### config.mk
export PLATFORM = ihp-sg13g2
export DESIGN_NAME = spi_regmap_burst
export DESIGN_NICKNAME = d
export VERILOG_FILES = /design/src/rtl/spi_regmap_pkg.sv /design/src/rtl/spi_edge_sync.sv /design/src/rtl/spi_regmap_burst.sv
export SDC_FILE = /design/constraint.sdc
export NUM_CORES = 1
export LEC_CHECK = 0
export ABC_AREA = 1
export BUFFER_PORTS_ARGS = -buffer_cell sg13g2_buf_2
export CAP_MARGIN = 20
export CORE_MARGIN = 25
export CORE_UTILIZATION = 51
export CTS_BUF_LIST = sg13g2_buf_8 sg13g2_buf_16
export DETAILED_ROUTE_END_ITERATION = 16
export GPL_ROUTABILITY_DRIVEN = 0
export GPL_TIMING_DRIVEN = 1
export PLACE_DENSITY_LB_ADDON = 0.3
export SKIP_LAST_GASP = 1
export SLEW_MARGIN = 40
export SYNTH_ARGS = -nofsm -noshare
export SYNTH_HDL_FRONTEND = slang
export SYNTH_HIERARCHICAL = 1
export SYNTH_SLANG_ARGS = --single-unit
### constraint.sdc
create_clock -name clk -period 1.87 [get_ports clk]
set_clock_uncertainty 0.05 [all_clocks]
set_input_delay 0.0935 -clock clk [delete_from_list [all_inputs] [get_ports clk]]
set_output_delay 0.0935 -clock clk [all_outputs]
set_load 0.02 [all_outputs]
### src/rtl/spi_regmap_pkg.sv
// Shared types and constants for the SPI register map: FSM states,
// R/W bit encoding and the SPI-mode to sample-edge mapping.
package spi_regmap_pkg;

  typedef enum logic [1:0] {
    IDLE = 2'd0,
    ADDR = 2'd1,
    DATA = 2'd2,
    HOLD = 2'd3
  } state_e;

  localparam logic RW_READ  = 1'b1;
  localparam logic RW_WRITE = 1'b0;

  localparam logic EDGE_RISE = 1'b1;
  localparam logic EDGE_FALL = 1'b0;

  // Leading edge leaves the CPOL idle level; CPHA picks leading or trailing.
  // Net effect: modes 0 and 3 sample on rising SCK, modes 1 and 2 on falling.
  function automatic logic sample_edge(input logic cpol, input logic cpha);
    return (cpol ^ cpha) ? EDGE_FALL : EDGE_RISE;
  endfunction

endpackage

### src/rtl/spi_edge_sync.sv
// Oversampling front end: 2-flop synchronisers on sck, cs_n and sdi, plus
// SCK edge detection producing 1-clk sample/shift pulses. cs_n and sdi are
// delayed by one extra flop so they line up with the pulses (3 clk from pin).
module spi_edge_sync
  import spi_regmap_pkg::*;
#(
  parameter bit CPOL = 1'b0,
  parameter bit CPHA = 1'b0
) (
  input  logic clk,
  input  logic rst,
  input  logic sck_i,
  input  logic cs_n_i,
  input  logic sdi_i,
  output logic cs_n_o,
  output logic sdi_o,
  output logic sample_pulse_o,
  output logic shift_pulse_o
);

  localparam logic SAMPLE_EDGE = sample_edge(CPOL, CPHA);

  logic [1:0] sck_sync_q;
  logic [1:0] cs_sync_q;
  logic [1:0] sdi_sync_q;
  logic       sck_prev_q;
  logic       cs_q;
  logic       sdi_q;
  logic       sample_q;
  logic       shift_q;
  logic       sck_rise;
  logic       sck_fall;

  assign sck_rise = sck_sync_q[1] & ~sck_prev_q;
  assign sck_fall = ~sck_sync_q[1] & sck_prev_q;

  // Synchronise the pins and register the edge pulses.
  // cs_n resets to "selected" so a frame already in progress during reset is
  // never mistaken for a fresh cs_n falling edge; sck resets to its idle level.
  always_ff @(posedge clk) begin
    if (rst) begin
      sck_sync_q <= {2{CPOL}};
      sck_prev_q <= CPOL;
      cs_sync_q  <= 2'b00;
      cs_q       <= 1'b0;
      sdi_sync_q <= 2'b00;
      sdi_q      <= 1'b0;
      sample_q   <= 1'b0;
      shift_q    <= 1'b0;
    end else begin
      sck_sync_q <= {sck_sync_q[0], sck_i};
      sck_prev_q <= sck_sync_q[1];
      cs_sync_q  <= {cs_sync_q[0], cs_n_i};
      cs_q       <= cs_sync_q[1];
      sdi_sync_q <= {sdi_sync_q[0], sdi_i};
      sdi_q      <= sdi_sync_q[1];
      sample_q   <= (SAMPLE_EDGE == EDGE_RISE) ? sck_rise : sck_fall;
      shift_q    <= (SAMPLE_EDGE == EDGE_RISE) ? sck_fall : sck_rise;
    end
  end

  assign cs_n_o         = cs_q;
  assign sdi_o          = sdi_q;
  assign sample_pulse_o = sample_q;
  assign shift_pulse_o  = shift_q;

endmodule

### src/rtl/spi_regmap_burst.sv
// SPI-slave register map: NUM_CFG R/W config registers followed by NUM_STAT
// read-only status registers. Frame = R/W bit, address, data word(s), MSB first.
// Define SPI_REGMAP_BURST_EN for multi-word bursts with address auto-increment;
// without it the slave handles one data word per frame and then holds.
module spi_regmap_burst
  import spi_regmap_pkg::*;
#(
  parameter int                    ADDR_WIDTH = 7,
  parameter int                    DATA_WIDTH = 8,
  parameter int                    NUM_CFG    = 12,
  parameter int                    NUM_STAT   = 4,
  parameter bit                    CPOL       = 1'b0,
  parameter bit                    CPHA       = 1'b0,
  parameter logic [DATA_WIDTH-1:0] CFG_RESET  = '0
) (
  input  logic                           clk,
  input  logic                           rst,
  input  logic                           sck,
  input  logic                           cs_n,
  input  logic                           sdi,
  output logic                           sdo,
  output logic                           sdo_oe,
  output logic [NUM_CFG*DATA_WIDTH-1:0]  cfg_o,
  input  logic [NUM_STAT*DATA_WIDTH-1:0] status_i,
  output logic [ADDR_WIDTH-1:0]          acc_addr,
  output logic                           wr_stb,
  output logic                           rd_stb,
  output logic                           frame_err
);

  localparam int AW       = ADDR_WIDTH;
  localparam int DW       = DATA_WIDTH;
  localparam int MAX_BITS = (AW + 1 > DW) ? AW + 1 : DW;
  localparam int CNT_W    = $clog2(MAX_BITS + 1);
  localparam logic [CNT_W-1:0] LAST_ADDR_BIT = CNT_W'(AW);
  localparam logic [CNT_W-1:0] LAST_DATA_BIT = CNT_W'(DW - 1);
  localparam logic [CNT_W-1:0] CNT_ONE       = CNT_W'(1);
`ifdef SPI_REGMAP_BURST_EN
  localparam logic [AW-1:0]    ADDR_ONE      = AW'(1);
`endif

  logic cs_s, sdi_s, sample_p, shift_p;

  spi_edge_sync #(.CPOL(CPOL), .CPHA(CPHA)) u_edge_sync (
    .clk            (clk),
    .rst            (rst),
    .sck_i          (sck),
    .cs_n_i         (cs_n),
    .sdi_i          (sdi),
    .cs_n_o         (cs_s),
    .sdi_o          (sdi_s),
    .sample_pulse_o (sample_p),
    .shift_pulse_o  (shift_p)
  );

  state_e           state_q;
  logic [CNT_W-1:0] bit_cnt_q;
  logic             rw_q;
  logic [AW-1:0]    addr_q;
  logic [AW-1:0]    hdr_q;
  logic [DW-2:0]    rx_q;
  logic [DW-1:0]    tx_q;
  logic [DW-1:0]    cfg_q [NUM_CFG];
  logic             cs_prev_q;
  logic             wr_stb_q, rd_stb_q, frame_err_q, sdo_oe_q;
`ifdef SPI_REGMAP_BURST_EN
  logic             inc_pend_q;
`endif

  logic [AW:0]      hdr_full;
  logic [DW-1:0]    rx_full;
  logic [AW-1:0]    fetch_addr;
  logic [DW-1:0]    rd_data;

  assign hdr_full = {hdr_q, sdi_s};
  assign rx_full  = {rx_q, sdi_s};

  // Read-word fetch: address just completed in the header, or the next burst address.
  always_comb begin
`ifdef SPI_REGMAP_BURST_EN
    fetch_addr = (state_q == ADDR) ? hdr_full[AW-1:0] : addr_q + ADDR_ONE;
`else
    fetch_addr = hdr_full[AW-1:0];
`endif
    rd_data = '0;
    for (int i = 0; i < NUM_CFG; i++)
      if (int'(fetch_addr) == i) rd_data = cfg_q[i];
    for (int i = 0; i < NUM_STAT; i++)
      if (int'(fetch_addr) == NUM_CFG + i) rd_data = status_i[i*DW +: DW];
  end

  // Frame FSM with shift registers, register file and strobes.
  // tx_q skips the first shift edge of each word (bit_cnt_q == 0) so the
  // freshly loaded MSB is presented for the master's first sample.
  always_ff @(posedge clk) begin
    if (rst) begin
      state_q     <= IDLE;
      bit_cnt_q   <= '0;
      rw_q        <= RW_WRITE;
      addr_q      <= '0;
      hdr_q       <= '0;
      rx_q        <= '0;
      tx_q        <= '0;
      cs_prev_q   <= 1'b0;
      wr_stb_q    <= 1'b0;
      rd_stb_q    <= 1'b0;
      frame_err_q <= 1'b0;
      sdo_oe_q    <= 1'b0;
`ifdef SPI_REGMAP_BURST_EN
      inc_pend_q  <= 1'b0;
`endif
      for (int i = 0; i < NUM_CFG; i++) cfg_q[i] <= CFG_RESET;
    end else begin
      wr_stb_q    <= 1'b0;
      rd_stb_q    <= 1'b0;
      frame_err_q <= 1'b0;
      cs_prev_q   <= cs_s;
      sdo_oe_q    <= ~cs_s & (state_q != IDLE);
      if (cs_s) begin
        if (state_q == DATA && bit_cnt_q != '0) frame_err_q <= 1'b1;
        state_q <= IDLE;
      end else begin
        case (state_q)
          IDLE: begin
            if (cs_prev_q) begin
              state_q   <= ADDR;
              bit_cnt_q <= '0;
              hdr_q     <= '0;
              tx_q      <= '0;
`ifdef SPI_REGMAP_BURST_EN
              inc_pend_q <= 1'b0;
`endif
            end else begin
              state_q <= HOLD;
            end
          end
          ADDR: begin
            if (sample_p) begin
              if (bit_cnt_q == LAST_ADDR_BIT) begin
                rw_q      <= hdr_full[AW];
                addr_q    <= hdr_full[AW-1:0];
                bit_cnt_q <= '0;
                state_q   <= DATA;
                if (hdr_full[AW] == RW_READ) begin
                  tx_q     <= rd_data;
                  rd_stb_q <= 1'b1;
                end
              end else begin
                hdr_q     <= hdr_full[AW-1:0];
                bit_cnt_q <= bit_cnt_q + CNT_ONE;
              end
            end
          end
          DATA: begin
            if (sample_p) begin
              rx_q <= rx_full[DW-2:0];
`ifdef SPI_REGMAP_BURST_EN
              if (inc_pend_q) begin
                addr_q     <= addr_q + ADDR_ONE;
                inc_pend_q <= 1'b0;
              end
`endif
              if (bit_cnt_q == LAST_DATA_BIT) begin
                bit_cnt_q <= '0;
                if (rw_q == RW_WRITE) begin
                  wr_stb_q <= 1'b1;
                  for (int i = 0; i < NUM_CFG; i++)
                    if (int'(addr_q) == i) cfg_q[i] <= rx_full;
                end
`ifdef SPI_REGMAP_BURST_EN
                if (rw_q == RW_READ) begin
                  addr_q   <= addr_q + ADDR_ONE;
                  tx_q     <= rd_data;
                  rd_stb_q <= 1'b1;
                end else begin
                  inc_pend_q <= 1'b1;
                end
`else
                state_q <= HOLD;
`endif
              end else begin
                bit_cnt_q <= bit_cnt_q + CNT_ONE;
              end
            end else if (shift_p && bit_cnt_q != '0) begin
              tx_q <= {tx_q[DW-2:0], 1'b0};
            end
          end
          HOLD: ;
          default: state_q <= IDLE;
        endcase
      end
    end
  end

  for (genvar gi = 0; gi < NUM_CFG; gi++) begin : g_cfg
    assign cfg_o[gi*DW +: DW] = cfg_q[gi];
  end

  assign sdo       = (state_q == DATA) & tx_q[DW-1];
  assign sdo_oe    = sdo_oe_q;
  assign acc_addr  = addr_q;
  assign wr_stb    = wr_stb_q;
  assign rd_stb    = rd_stb_q;
  assign frame_err = frame_err_q;

endmodule

### ihp-sg13g2_excerpts/config.mk
# Some lines of ihp-sg13g2/config.mk
# The design's config.mk overrides what is set with ?=.
export DONT_USE_CELLS += \
sg13g2_lgcp_1 \
sg13g2_sighold \
sg13g2_slgcp_1 \
sg13g2_dfrbp_2
export IO_PLACER_V ?= Metal2
export IO_PLACER_H ?= Metal3
export CORE_MARGIN ?= 17.5
export PLACE_DENSITY ?= 0.65
export MIN_ROUTING_LAYER    ?= Metal2
export MAX_ROUTING_LAYER    ?= Metal5
### ihp-sg13g2_excerpts/tech.lef
# Some lines of ihp-sg13g2/lef/sg13g2_tech.lef
LAYER Metal1
  TYPE ROUTING ;
  DIRECTION HORIZONTAL ;
  PITCH 0.42 ;
  WIDTH 0.16 ;
END Metal1
LAYER Metal2
  TYPE ROUTING ;
  DIRECTION VERTICAL ;
  PITCH 0.48 ;
  WIDTH 0.20 ;
END Metal2
LAYER Metal3
  TYPE ROUTING ;
  DIRECTION HORIZONTAL ;
  PITCH 0.42 ;
  WIDTH 0.20 ;
END Metal3
LAYER Metal4
  TYPE ROUTING ;
  DIRECTION VERTICAL ;
  PITCH 0.48 ;
  WIDTH 0.20 ;
END Metal4
LAYER Metal5
  TYPE ROUTING ;
  DIRECTION HORIZONTAL ;
  PITCH 0.42 ;
  WIDTH 0.20 ;
END Metal5
# Some lines of ihp-sg13g2/lef/sg13g2_stdcell.lef
SITE CoreSite
  CLASS CORE ;
  SIZE 0.48 BY 3.78 ;
END CoreSite
### ihp-sg13g2_excerpts/setRC.tcl
# Some lines of ihp-sg13g2/setRC.tcl
# kohm/um and pF/um, for estimates until the routed wires are extracted.
set_layer_rc -layer Metal2 -resistance 2.53519E-03 -capacitance 1.69121E-04
set_layer_rc -layer Metal3 -resistance 1.54329E-03 -capacitance 1.82832E-04
set_layer_rc -layer Metal4 -resistance 6.31424E-04 -capacitance 1.66454E-04
set_layer_rc -layer Metal5 -resistance 6.84051E-04 -capacitance 8.57431E-05
set_wire_rc -signal -resistance 2.07259E-03 -capacitance 1.73072E-04
set_wire_rc -clock -resistance 2.48603E-03 -capacitance 1.44812E-04
### ihp-sg13g2_excerpts/cells.lib
/* Excerpt of the cell library that the flow read, with its values unchanged. Cells: for some kinds
   of gate, the type with the most instances after synthesis of the first run. Some cells of the
   worst setup path after synthesis of the first run are included. Delay tables are given for some
   arcs of that path, cut to the rows and columns near its slews and loads. Of an arc's conditions,
   only those that set its delay on the path are kept. The other tables are samples, cut to their
   first index points. Other cells, attributes and tables are omitted. */
/* ihp-sg13g2/lib/sg13g2_stdcell_typ_1p20V_25C.lib */
library (sg13g2_stdcell_typ_1p20V_25C) {
  delay_model : table_lookup;
  capacitive_load_unit (1,pf);
  leakage_power_unit : "1pW";
  time_unit : "1ns";
  voltage_unit : "1V";
  input_threshold_pct_fall : 50;
  input_threshold_pct_rise : 50;
  nom_temperature : 25;
  nom_voltage : 1.2;
  output_threshold_pct_fall : 50;
  output_threshold_pct_rise : 50;
  slew_lower_threshold_pct_fall : 20;
  slew_lower_threshold_pct_rise : 20;
  slew_upper_threshold_pct_fall : 80;
  slew_upper_threshold_pct_rise : 80;
  operating_conditions (sg13g2_stdcell_typ_1p20V_25C) {
    process : 1;
    temperature : 25;
    voltage : 1.2;
  }
  lu_table_template (TIMING_DELAY_7x7ds1) {
    variable_1 : input_net_transition;
    variable_2 : total_output_net_capacitance;
  }
  power_lut_template (passive_POWER_7x1ds1) {
    variable_1 : input_transition_time;
  }
  cell (sg13g2_dfrbpq_1) {
    area : 48.9888;
    cell_leakage_power : 510.516;
    pin (Q) {
      direction : "output";
      function : "IQ";
      timing () {
        related_pin : "CLK";
        timing_sense : non_unate;
        timing_type : rising_edge;
        cell_rise (TIMING_DELAY_7x7ds1) {
          index_1 ("0.0186, 0.0966");
          index_2 ("0.001, 0.0234");
          values ( \
            "0.156312, 0.221556", \
            "0.193883, 0.259702" \
          );
        }
      }
    }
    pin (CLK) {
      direction : "input";
      capacitance : 0.00276968;
      internal_power () {
        rise_power (passive_POWER_7x1ds1) {
          index_1 ("0.0186, 0.0966, 0.174");
          values ( \
            "0.0110468, 0.0106605, 0.0106869" \
          );
        }
      }
    }
    pin (D) {
      direction : "input";
      capacitance : 0.00141962;
    }
    pin (RESET_B) {
      direction : "input";
      capacitance : 0.00508666;
    }
    ff (IQ,IQN) {
      clear : "RESET_B'";
      clocked_on : "CLK";
      next_state : "D";
    }
  }
  cell (sg13g2_inv_1) {
    area : 5.4432;
    cell_leakage_power : 63.0032;
    pin (Y) {
      direction : "output";
      function : "!(A)";
    }
    pin (A) {
      direction : "input";
      capacitance : 0.00286745;
    }
  }
  cell (sg13g2_nand2_1) {
    area : 7.2576;
    cell_leakage_power : 81.2456;
    pin (Y) {
      direction : "output";
      function : "!(A*B)";
    }
    pin (A) {
      direction : "input";
      capacitance : 0.00288593;
    }
    pin (B) {
      direction : "input";
      capacitance : 0.00297812;
    }
  }
  cell (sg13g2_nand4_1) {
    area : 10.8864;
    pin (Y) {
      direction : "output";
      function : "!(A*B*C*D)";
      timing () {
        related_pin : "C";
        timing_sense : negative_unate;
        timing_type : combinational;
        cell_fall (TIMING_DELAY_7x7ds1) {
          index_1 ("0.0966, 0.174");
          index_2 ("0.001, 0.0234, 0.039");
          values ( \
            "0.10484, 0.287102, 0.410026", \
            "0.122763, 0.31317, 0.436788" \
          );
        }
      }
    }
    pin (A) {
      direction : "input";
      capacitance : 0.00287103;
    }
    pin (B) {
      direction : "input";
      capacitance : 0.00301034;
    }
    pin (C) {
      direction : "input";
      capacitance : 0.00302907;
    }
    pin (D) {
      direction : "input";
      capacitance : 0.00299934;
    }
  }
  cell (sg13g2_nor2_2) {
    area : 10.8864;
    pin (Y) {
      direction : "output";
      function : "!(A+B)";
      timing () {
        related_pin : "B";
        timing_sense : negative_unate;
        timing_type : combinational;
        cell_rise (TIMING_DELAY_7x7ds1) {
          index_1 ("0.0186, 0.0966");
          index_2 ("0.001, 0.0234, 0.039, 0.0648");
          values ( \
            "0.0310609, 0.0993172, 0.144975, 0.219761", \
            "0.0515849, 0.133242, 0.179925, 0.255235" \
          );
        }
      }
    }
    pin (A) {
      direction : "input";
      capacitance : 0.00580332;
    }
    pin (B) {
      direction : "input";
      capacitance : 0.00560432;
    }
  }
  cell (sg13g2_nor3_1) {
    area : 9.072;
    cell_leakage_power : 95.0841;
    pin (Y) {
      direction : "output";
      function : "!(A+B+C)";
    }
    pin (A) {
      direction : "input";
      capacitance : 0.00301098;
    }
    pin (B) {
      direction : "input";
      capacitance : 0.00302226;
    }
    pin (C) {
      direction : "input";
      capacitance : 0.00289876;
    }
  }
  cell (sg13g2_o21ai_1) {
    area : 9.072;
    pin (Y) {
      direction : "output";
      function : "!((A1+A2)*B1)";
      timing () {
        related_pin : "B1";
        timing_sense : negative_unate;
        timing_type : combinational;
        when : "(!A1 * A2)";
        cell_rise (TIMING_DELAY_7x7ds1) {
          index_1 ("0.0186, 0.0966");
          index_2 ("0.001, 0.0234, 0.039");
          values ( \
            "0.0262113, 0.103863, 0.156151", \
            "0.049992, 0.147256, 0.200681" \
          );
        }
      }
    }
    pin (A1) {
      direction : "input";
      capacitance : 0.00337155;
    }
    pin (A2) {
      direction : "input";
      capacitance : 0.0033406;
    }
    pin (B1) {
      direction : "input";
      capacitance : 0.00320963;
    }
  }
}
# Yosys cells after proc, flatten, opt, wreduce, memory -nomap -nowiden
# Memory sizes are Yosys's and may differ from the RTL's.
# Index checks and enable logic that the tools add are counted.
dict set report op_classes {
  addsub 1
  eq_ne 39
  mux 150
  bitwise 23
  reduce_logical 21
}
# op count
set op_table {}
lappend op_table {{2-to-1 mux 8 bit} 34}
lappend op_table {{2-to-1 mux 1 bit} 101}
lappend op_table {{== test 7 x 5 -> 1 bit, second input constant} 12}
lappend op_table {{== test 7 x 4 -> 1 bit, second input constant} 8}
lappend op_table {{== test 7 x 3 -> 1 bit, second input constant} 4}
lappend op_table {{case mux 8 bit (3 select lines)} 1}
lappend op_table {{2-to-1 mux 7 bit} 3}
lappend op_table {{== test 7 x 2 -> 1 bit, second input constant} 2}
lappend op_table {{logical NOT 7 bit} 2}
lappend op_table {{case mux 7 bit (2 select lines)} 1}
lappend op_table {{2-to-1 mux 4 bit} 3}
lappend op_table {{bitwise OR 1 bit} 12}
lappend op_table {{2-to-1 mux 2 bit} 5}
lappend op_table {{!= test 2 x 1 -> 1 bit, second input constant} 5}
lappend op_table {{!= test 2 bit, second input constant} 5}
lappend op_table {{AND reduction 5 bit} 2}
lappend op_table {{OR reduction 5 bit} 2}
lappend op_table {{case mux 4 bit (2 select lines)} 1}
lappend op_table {{AND reduction 4 bit} 2}
lappend op_table {{AND reduction 8 bit} 1}
lappend op_table {{NOT 1 bit} 7}
lappend op_table {{case mux 2 bit (3 select lines)} 1}
lappend op_table {{nonzero test 2 bit} 3}
lappend op_table {{OR reduction 2 bit} 3}
lappend op_table {{other kinds (10)} 14}
dict set report totals {
  reg_bits 52
  mem_bits_rw 96
  inputBits 37
  word_cells 255
  n_memories 1
}
# memory words width read_ports rd_ports_with_merged_regs write_ports line
set memory_table {}
lappend memory_table {cfg_q 12 8 12 0 12 spi_regmap_burst.sv:63} ;# logic [DW-1:0] cfg_q [NUM_CFG];

# Longest topological paths before layout
# Gate-level depths: netlist of the first run.
dict set report logic_depth {
  depth_word 21
  depth_mapped 11
}

# Cells and area by module
# Netlist of the first run, hierarchy kept.
# mod n_inst cells_per_inst area_each_um2 seq_area_each_um2
set by_module_without_submodules {}
lappend by_module_without_submodules {spi_regmap_burst 1 991 13281.1 6711.5}
lappend by_module_without_submodules {spi_edge_sync 1 26 685.8 538.9}

# Worst setup path before layout of the first run
# OpenSTA, ideal clock, no wires.
dict set report synth_path {
  kind {register -> register}
  start {register state_q[1]}
  end {memory cfg_q[0][0] in the netlist's numbering}
  setup_ns 0.130
  arrival_time_ns 1.194
  required_ns 1.690
  slack_ns 0.496
  path_stages_with_launch 11
  path_buffers 0
  period_less_slack_ns 1.374
  cell_sequence {dfrbpq_1 -> inv_2 -> nor2_2 -> nand2_2 -> nor2_2 -> nand4_1 -> nor3_2 -> nand2_2 -> inv_2 -> nand2_1 -> o21ai_1}
}
# element line
set synth_lines {}
lappend synth_lines {{start: declaration} spi_regmap_burst.sv:56} ;# state_e state_q;
lappend synth_lines {{start signal: assignment} spi_regmap_burst.sv:97} ;# state_q <= IDLE;
lappend synth_lines {{start signal: assignment} spi_regmap_burst.sv:121} ;# state_q <= IDLE;
lappend synth_lines {{start signal: assignment} spi_regmap_burst.sv:126} ;# state_q <= ADDR;
lappend synth_lines {{end: declaration} spi_regmap_burst.sv:63}

# Final worst setup path of the first run
dict set report layout_path {
  start {register hdr_q[3]}
  end {register tx_q[5]}
}
dict set report layout_via {
  elab_chain_cells 21
  elab_cells_between_ends 36
}
# element line
set layout_rtl {}
lappend layout_rtl {{start: declaration} spi_regmap_burst.sv:60} ;# logic [AW-1:0] hdr_q;
lappend layout_rtl {{start signal: assignment} spi_regmap_burst.sv:149} ;# hdr_q <= hdr_full[AW-1:0];
lappend layout_rtl {{logical NOT 7 bit} spi_regmap_burst.sv:87} ;# if (int'(fetch_addr) == i) rd_data = cfg_q[i];
lappend layout_rtl {{2-to-1 mux 8 bit (12 in series)} spi_regmap_burst.sv:87}
lappend layout_rtl {{2-to-1 mux 8 bit (3 in series)} spi_regmap_burst.sv:89} ;# if (int'(fetch_addr) == NUM_CFG + i) rd_data = status_i[i*DW +: DW];
lappend layout_rtl {{2-to-1 mux 8 bit (*)} spi_regmap_burst.sv:89}
lappend layout_rtl {{2-to-1 mux 8 bit (*)} spi_regmap_burst.sv:144} ;# if (hdr_full[AW] == RW_READ) begin
lappend layout_rtl {{2-to-1 mux 8 bit (*)} spi_regmap_burst.sv:139} ;# if (bit_cnt_q == LAST_ADDR_BIT) begin
lappend layout_rtl {{2-to-1 mux 8 bit (*)} spi_regmap_burst.sv:138} ;# if (sample_p) begin
lappend layout_rtl {{case mux 8 bit (3 select lines) (*)} spi_regmap_burst.sv:123} ;# case (state_q)
lappend layout_rtl {{end signal: assignment} spi_regmap_burst.sv:145} ;# tx_q <= rd_data;
lappend layout_rtl {{end signal: assignment} spi_regmap_burst.sv:185} ;# tx_q <= {tx_q[DW-2:0], 1'b0};
lappend layout_rtl {{end: declaration} spi_regmap_burst.sv:62} ;# logic [DW-1:0] tx_q;
# Every way passes the cells marked *; elsewhere a longest branch is shown, timed or not. The select of a mux whose other input is x is not followed.
# A chain may end at the register's enable or synchronous reset.

# The excerpt's cells in the synthesized netlist of the first run
# lib_cell count area_um2
set synth_cell_usage {}
lappend synth_cell_usage {nand2_1 182 1320.9}
lappend synth_cell_usage {inv_1 180 979.8}
lappend synth_cell_usage {dfrbpq_1 148 7250.3}
lappend synth_cell_usage {nor3_1 136 1233.8}
lappend synth_cell_usage {o21ai_1 121 1097.7}
lappend synth_cell_usage {nand4_1 9 98.0}
lappend synth_cell_usage {nor2_2 2 21.8}
lappend synth_cell_usage {{types not in the excerpt (19)} 239 1964.7}
lappend synth_cell_usage {total 1017 13966.9}

# Cell delays on the worst setup path before layout of the first run
# OpenSTA, ideal clock, no wires.
dict set report synth_path_start {
  kind {register -> register}
  launch_clock_arrival_ns 0.0000
}
# lib_cell pins edge_in_out in_slew_ns fanout output_load_pF cell_delay_ns
set synth_arcs {}
lappend synth_arcs {dfrbpq_1 CLK->Q rise->rise 0.0000 3 0.0118 0.1788}
lappend synth_arcs {inv_2 A->Y rise->fall 0.0586 3 0.0119 0.0424}
lappend synth_arcs {nor2_2 B->Y fall->rise 0.0309 4 0.0149 0.0779}
lappend synth_arcs {nand2_2 A->Y rise->fall 0.0802 2 0.0086 0.0636}
lappend synth_arcs {nor2_2 B->Y fall->rise 0.0484 9 0.0281 0.1262}
lappend synth_arcs {nand4_1 C->Y rise->fall 0.1342 5 0.0168 0.2448}
lappend synth_arcs {nor3_2 C->Y fall->rise 0.2218 4 0.0227 0.2046}
lappend synth_arcs {nand2_2 A->Y rise->fall 0.1986 2 0.0111 0.0964}
lappend synth_arcs {inv_2 A->Y fall->rise 0.0735 8 0.0234 0.0707}
lappend synth_arcs {nand2_1 A->Y rise->fall 0.0627 1 0.0031 0.0529}
lappend synth_arcs {o21ai_1 B1->Y fall->rise 0.0441 1 0.0014 0.0355}
dict set report synth_path_end {
  arrival_time_ns 1.1938
  required_ns 1.6900
  slack_ns 0.4962
}

==> results.sh, run 1 <==
export IMPL_drv_slew=0
export IMPL_num_vias=7737
export IMPL_routedWlPerCell_um=26.47
export IMPL_grt_pass1_vias=7539
export IMPL_violations="max-fanout violations"
export IMPL_finalSetupViolations=0
export IMPL_tns_ps=0
export IMPL_holdPathEnd="cfg_q[2][20]$_DFFE_PP_"
export IMPL_rsz0062_at_grt="no"
export IMPL_dp_hpwl_um=29780
export IMPL_ios=145
export IMPL_root_buffer="buf_8"
export IMPL_drive_gt1_share_pct=16.01
export IMPL_finalCritPeriodShare_pct=87.94
export IMPL_grt_total_usage_pct=10.60
export IMPL_p_per_area_mw_per_mm2=462.6
export IMPL_clk_latency_ps=370
export IMPL_p_total_mw=8.396
export IMPL_power_leakage_nw=633.1
export IMPL_cts_buffers=49
export IMPL_syn_area_mm2=0.01397
export IMPL_peakVddDrop_uv=15820
export IMPL_ff2ff_path_depth=11
export IMPL_worst_setup_path_start_kind="flip-flop"
export IMPL_dieArea_mm2=0.04644
export IMPL_coreArea_mm2=0.02676
export IMPL_grt_max_degree=17
export IMPL_drv_fanout=1
export IMPL_cp_arrival_ps=1840
export IMPL_cts_resized_gates=0
export IMPL_overflow=0
export IMPL_r2r_end="tx_q[5]$_SDFFE_PP0P_"
export IMPL_area_growth_pct=29.94
export IMPL_design_area_mm2=0.01815
export IMPL_post_dp_cell_area_mm2=0.01652
export IMPL_drc_errors=0
export IMPL_synth_area_top_cells="dfrbpq_1 52%, nand2_1 9.5%, nor3_1 8.8%, o21ai_1 7.9%, inv_1 7.0%"
export IMPL_antenna_found_initial=0
export IMPL_rrSetupSlack_ps=230
export IMPL_drt_wl_total_um=37030
export IMPL_start_util_pct=52.19
export IMPL_cts_clk_slew_worst_paths_ps=30
export IMPL_yosysWarnings=4
export IMPL_fp_dieW_um=215.5
export IMPL_fmax_mhz=608.1
export IMPL_hold_path_class="in -> reg"
export IMPL_final_nets=1426
export IMPL_yosysSeqAreaShare_pct=51.91
export IMPL_synth_avg_cell_area_um2=13.73
export IMPL_first_pass_iters=5
export IMPL_final_cell_mix="192 x inv_1, 182 x nand2_1, 151 x buf_2"
export IMPL_worstSetupEndpointType="flip-flop"
export IMPL_worst_pin_slew_ps=342.8
export IMPL_cts_sinks=148
export IMPL_cts_tree="done"
export IMPL_maxCapViolations=0
export IMPL_synth_top_area_share_pct=51.91
export IMPL_grt_pass1_wl_um=54340
export IMPL_portBuffers=144
export IMPL_period_minus_slack_ps=1644
export IMPL_hold_viol_final=0
export IMPL_drt_iter0_drc=545
export IMPL_max_slew_margin_pct=86.33
export IMPL_crit_required_ps=2060
export IMPL_yosysTopAreaCell="dfrbpq_1"
export IMPL_critPathMaxFanout=8
export IMPL_num_antenna_cells=0
export IMPL_outcome="finished, violations left"
export IMPL_rows=43
export IMPL_htreeDepth=5
export IMPL_synthCells=1017
export IMPL_whs_path_depth=3
export IMPL_detail_route_antenna_nets=0
export IMPL_final_common_cell="inv_1"
export IMPL_ys_types=26
export IMPL_synth_seq_cells=148
export IMPL_vias_per_cell=5.530
export IMPL_rr_startpoint="hdr_q[3]$_SDFFE_PP0P_"
export IMPL_taps=0
export IMPL_clk_path_buf_depth=3
export IMPL_chipHeight_um=215.5
export IMPL_min_from="rst"
export IMPL_path_class="reg -> reg"
export IMPL_fillers=1385
[where the power goes]
part | total, mW | internal, mW | switching, mW
clock network | 3.67 | 2.55 | 1.12
registers | 4.37 | 4.35 | 0.0206
logic | 0.350 | 0.102 | 0.248
[layout make-up]
class,instances,area [um^2],share of cell area [%]
clock inverters,12,65.32,0.3599
inverters,186,1023,5.638
tie cells,148,1074,5.918
multi-input cells,630,5276,29.07
flip-flops and latches,148,7250,39.95
repair buffers,226,1956,10.78
clock buffers,49,1504,8.288
[cell usage after synthesis]
cell and number:
o21ai_1 121, buf_1 47, nor3_2 2, nor2b_1 13, buf_4 2, nand4_1 9, a22oi_1 8, nand3_1 4
dfrbpq_1 148, nor2_1 111, and3_1 1, and2_1 1, tiehi 2, buf_2 1, a21oi_1 22, nand2b_1 2
nand2_2 10, nor2_2 2, nand2_1 182, nor3_1 136, nor4_1 3, a21oi_2 2, inv_1 180, buf_8 1
inv_2 6, a221oi_1 1
[stage by stage]
stage	setup slack [ps]	util (%)	hold slack, ps	instances
2_1_floorplan	496.2	-	101.6	1163
3_3_place_gp	177.3	61.72	189.5	1334
3_5_place_dp	138.0	61.72	195.9	1334
4_1_cts	110.5	67.77	2.109	1398
5_1_grt	92.53	67.82	20.80	1399
6_report	225.5	67.82	2.964	1399
[flip-flops by register name, summed over array words and instances, names as in the netlist]
register,cells
u_edge_sync/shift_pulse_o,1
state_q,2
u_edge_sync/sdi_sync_q,2
rd_stb,1
u_edge_sync/sck_sync_q,2
acc_addr,7
u_edge_sync/sdi_o,1
frame_err,1
tx_q,8
u_edge_sync/cs_n_o,1
cfg_q,96
u_edge_sync/cs_sync_q,2
sdo_oe,1
rw_q,1
wr_stb,1
u_edge_sync/sample_pulse_o,1
hdr_q,7
cs_prev_q,1
bit_cnt_q,4
u_edge_sync/sck_prev_q,1
rx_q,7
[worst max-delay path by stage]
| stage | start | to | slack, ps | cells after the start |
|---|---|---|---|---|
| 6_report | hdr_q[3]$_SDFFE_PP0P_ | tx_q[5]$_SDFFE_PP0P_ | 230 | 11 |
| 5_1_grt | bit_cnt_q[0]$_SDFFE_PP0P_ | cfg_q[1][3]$_SDFFCE_PN0P_ | 90 | 11 |
| 4_1_cts | bit_cnt_q[0]$_SDFFE_PP0P_ | cfg_q[2][30]$_DFFE_PP_ | 110 | 9 |
| 3_5_place_dp | bit_cnt_q[1]$_SDFFE_PP0P_ | cfg_q[1][3]$_SDFFCE_PN0P_ | 140 | 10 |
| 3_3_place_gp | bit_cnt_q[0]$_SDFFE_PP0P_ | cfg_q[0][26]$_SDFFCE_PN0P_ | 180 | 10 |
| 2_1_floorplan | state_q[1]$_SDFFE_PP0P_ | cfg_q[0][0]$_SDFFCE_PN0P_ | 500 | 10 |
[kinds of logic after synthesis]
kind of cell | after synthesis | synth area share (%)
buffers and inverters | 237 | 10.21
DFF | 148 | 51.91
and+or+nand+nor | 476 | 27.55
AOI/OAI and AO/OA | 154 | 10.22
other | 2 | 0.1039
[metal layers]
metal   up-vias  track usage [%]  wire length [um]
Metal5        -                0                25
Metal4        4           0.3247              2250
Metal3      350            16.99             16600
Metal2     3456            26.10             18150
Metal1     3927                -                 -
[repair_timing]
item                                    CTS  global route
setup buffers                             0             1
endpoints found under the setup margin    0            95
endpoints found under the hold margin     3             0
hold buffers                              3             0
[worst max-delay path: stages (launching register included)]
cell and delay [ps]:
dfrbpq_1 190, nor2_1 150, nand4_1 300, buf_4 180, buf_1 170, nor3_1 150
nor2_1 60, nand2_1 50, nor2_1 40, nand2_1 40, nand2_1 70, a21oi_1 80
No activity file was read; power rests on OpenSTA's default activity.
==> run 2: changes to the inputs <==
CORE_UTILIZATION = 50   (was 51)
==> results.sh, run 2 (synthesis gave the netlist of run 1 again) <==
export IMPL_grt_max_degree=17
export IMPL_drt_iter0_drc=560
export IMPL_wl_metal2_um=17770
export IMPL_crit_required_ps=2070
export IMPL_ff2ff_path_depth=10
export IMPL_drt_wl_total_um=36630
export IMPL_taps=0
export IMPL_peakVddDrop_uv=6079
export IMPL_worst_setup_path_start_kind="flip-flop"
export IMPL_rsz0062_at_grt="no"
export IMPL_dp_hpwl_um=29680
export IMPL_maxCapViolations=0
export IMPL_grt_pass1_vias=7504
export IMPL_antenna_found_initial=0
export IMPL_drv_slew=0
export IMPL_cp_arrival_ps=1890
export IMPL_start_util_pct=51.59
export IMPL_period_minus_slack_ps=1699
export IMPL_drv_fanout=1
export IMPL_worst_slack_ps=171.5
export IMPL_num_antenna_cells=0
export IMPL_seqPwrFrac_pct=52.1
export IMPL_rr_startpoint="bit_cnt_q[1]$_SDFFE_PP0P_"
export IMPL_final_common_cell="inv_1"
export IMPL_hold_path_class="in -> reg"
export IMPL_routedWlPerCell_um=26.33
export IMPL_coreArea_mm2=0.02707
export IMPL_holdPathEnd="u_edge_sync/sdi_sync_q[0]$_SDFF_PP0_"
export IMPL_startpoint="bit_cnt_q[1]$_SDFFE_PP0P_"
export IMPL_finalCritPeriodShare_pct=90.83
export IMPL_portBuffers=144
export IMPL_hold_viol_final=0
export IMPL_ios=145
export IMPL_outcome="finished, violations left"
export IMPL_registers_top_by_ff_count="cfg_q"
export IMPL_switching_share_pct=16.52
export IMPL_min_from="sdi"
export IMPL_dp_worst_setup_slack_ps=197.2
export IMPL_dr_wl_metal4_um=2625
export IMPL_first_pass_iters=5
export IMPL_drc_errors=0
export IMPL_tns_ps=0
export IMPL_cts_tree="done"
export IMPL_grt_pass1_wl_um=53980
export IMPL_power_leakage_nw=655.8
export IMPL_finalSetupViolations=0
export IMPL_fillers=1406
export IMPL_htreeDepth=5
export IMPL_worstSetupEndpointType="flip-flop"
export IMPL_largest_register_ffs=96
export IMPL_critPathMaxFanout=8
export IMPL_cts_clk_slew_worst_paths_ps=20
export IMPL_r2r_end="cfg_q[2][2]$_SDFFCE_PN0P_"
export IMPL_vias_per_cell=5.487
export IMPL_whs_path_depth=3
export IMPL_path_class="reg -> reg"
export IMPL_clockPowerShare_pct=43.8
export IMPL_overflow=0
export IMPL_violations="max-fanout violations"
export IMPL_clk_path_buf_depth=3
export IMPL_area_growth_pct=29.58
export IMPL_root_buffer="buf_8"
export IMPL_grt_total_usage_pct=10.14
export IMPL_power_switching_mw=1.386
export IMPL_rrSetupSlack_ps=170
export IMPL_num_vias=7633
export IMPL_dieArea_mm2=0.04715
export IMPL_p_int_mw=7.004
export IMPL_largestRegisters="cfg_q: 96 flops, tx_q: 8 flops"
export IMPL_drive_gt1_share_pct=16.03
export IMPL_worst_pin_slew_ps=317.7
export IMPL_combPwrFrac_pct=4.0
export IMPL_rows=43
export IMPL_detail_route_antenna_nets=0
export IMPL_chipHeight_um=217.1
export IMPL_final_cell_mix="190 x inv_1, 182 x nand2_1, 148 x dfrbpq_1, 148 x tiehi, 148 x buf_2"
export IMPL_fmax_mhz=588.7
export IMPL_wl_metal3_um=16160
export IMPL_cts_sinks=148
export IMPL_p_total_mw=8.391
export IMPL_cts_buffers=49
export IMPL_p_per_area_mw_per_mm2=463.6
export IMPL_max_slew_margin_pct=87.33
export IMPL_final_nets=1418
export IMPL_clk_latency_ps=370
export IMPL_fp_dieW_um=217.1
run 2: changes by cell type in the layout (fill, tap and decap cells not counted):
cell	delta
buf_1	-6
buf_2	-3
inv_1	-2
inv_2	+2
dlygate4sd3_1	+1
run 2: power by group through the flow:
stage	clock (mW)	combinational, mW	sequential, mW
final	3.68	0.338	4.38
after global routing	3.86	0.375	4.38
after CTS	3.70	0.328	4.37
after detailed placement	0	0.321	4.41
after global placement	0	0.313	4.41
after floorplan	0	0.217	4.40
run 2: worst max-delay path: stages, from the launching register on:
cell,delay [ps]
dfrbpq_1,210
nand2_1,90
nor2_1,100
nand2_1,130
inv_1,90
nand4_1,140
buf_1,150
nor2b_1,140
nand2_1,170
nand2_1,210
o21ai_1,90
run 2: metal layers:
| layer | share of wire, % | track usage (%) |
|---|---|---|
| Metal2 | 49 | 24.61 |
| Metal3 | 44 | 16.11 |
| Metal4 | 7.2 | 0.8168 |
| Metal5 | 0.20 | 0 |
run 2: worst max-delay path by stage:
stage | endpoint | slack [ps]
after global placement | tx_q[3]$_SDFFE_PP0P_ | 310
after global routing | cfg_q[0][20]$_SDFFCE_PN0P_ | 7
after CTS | cfg_q[2][3]$_SDFFCE_PN0P_ | 200
after floorplan | cfg_q[0][0]$_SDFFCE_PN0P_ | 500
final | cfg_q[2][2]$_SDFFCE_PN0P_ | 170
after detailed placement | cfg_q[2][3]$_SDFFCE_PN0P_ | 200
run 2: through the flow:
step | hold slack [ps] | util (%) | instances | instance area (um^2)
final | 199.2 | 66.85 | 1391 | 18100
after CTS | 175.4 | 66.84 | 1391 | 18100
after floorplan | 101.6 | - | 1163 | 15030
after global placement | 191.2 | 60.80 | 1326 | 16460
after detailed placement | 192.9 | 60.80 | 1326 | 16460
after global routing | 166.6 | 66.85 | 1391 | 18100
run 2: timing repair:
action                     4_1_cts  5_1_grt
setup buffers                    0        0
hold buffers                     4        0
hold endpoints to repair         4        0
gates resized for setup          0        2
setup endpoints to repair        0        8
run 2: area by class of cell:
type	instances	area [um^2]	area share, %
Tie cell	148	1074	5.935
Clock inverter	12	65.32	0.3609
Clock buffer	49	1504	8.311
Timing Repair Buffer	218	1901	10.51
Multi-Input combinational cell	630	5276	29.15
Inverter	186	1027	5.674
Sequential cell	148	7250	40.06
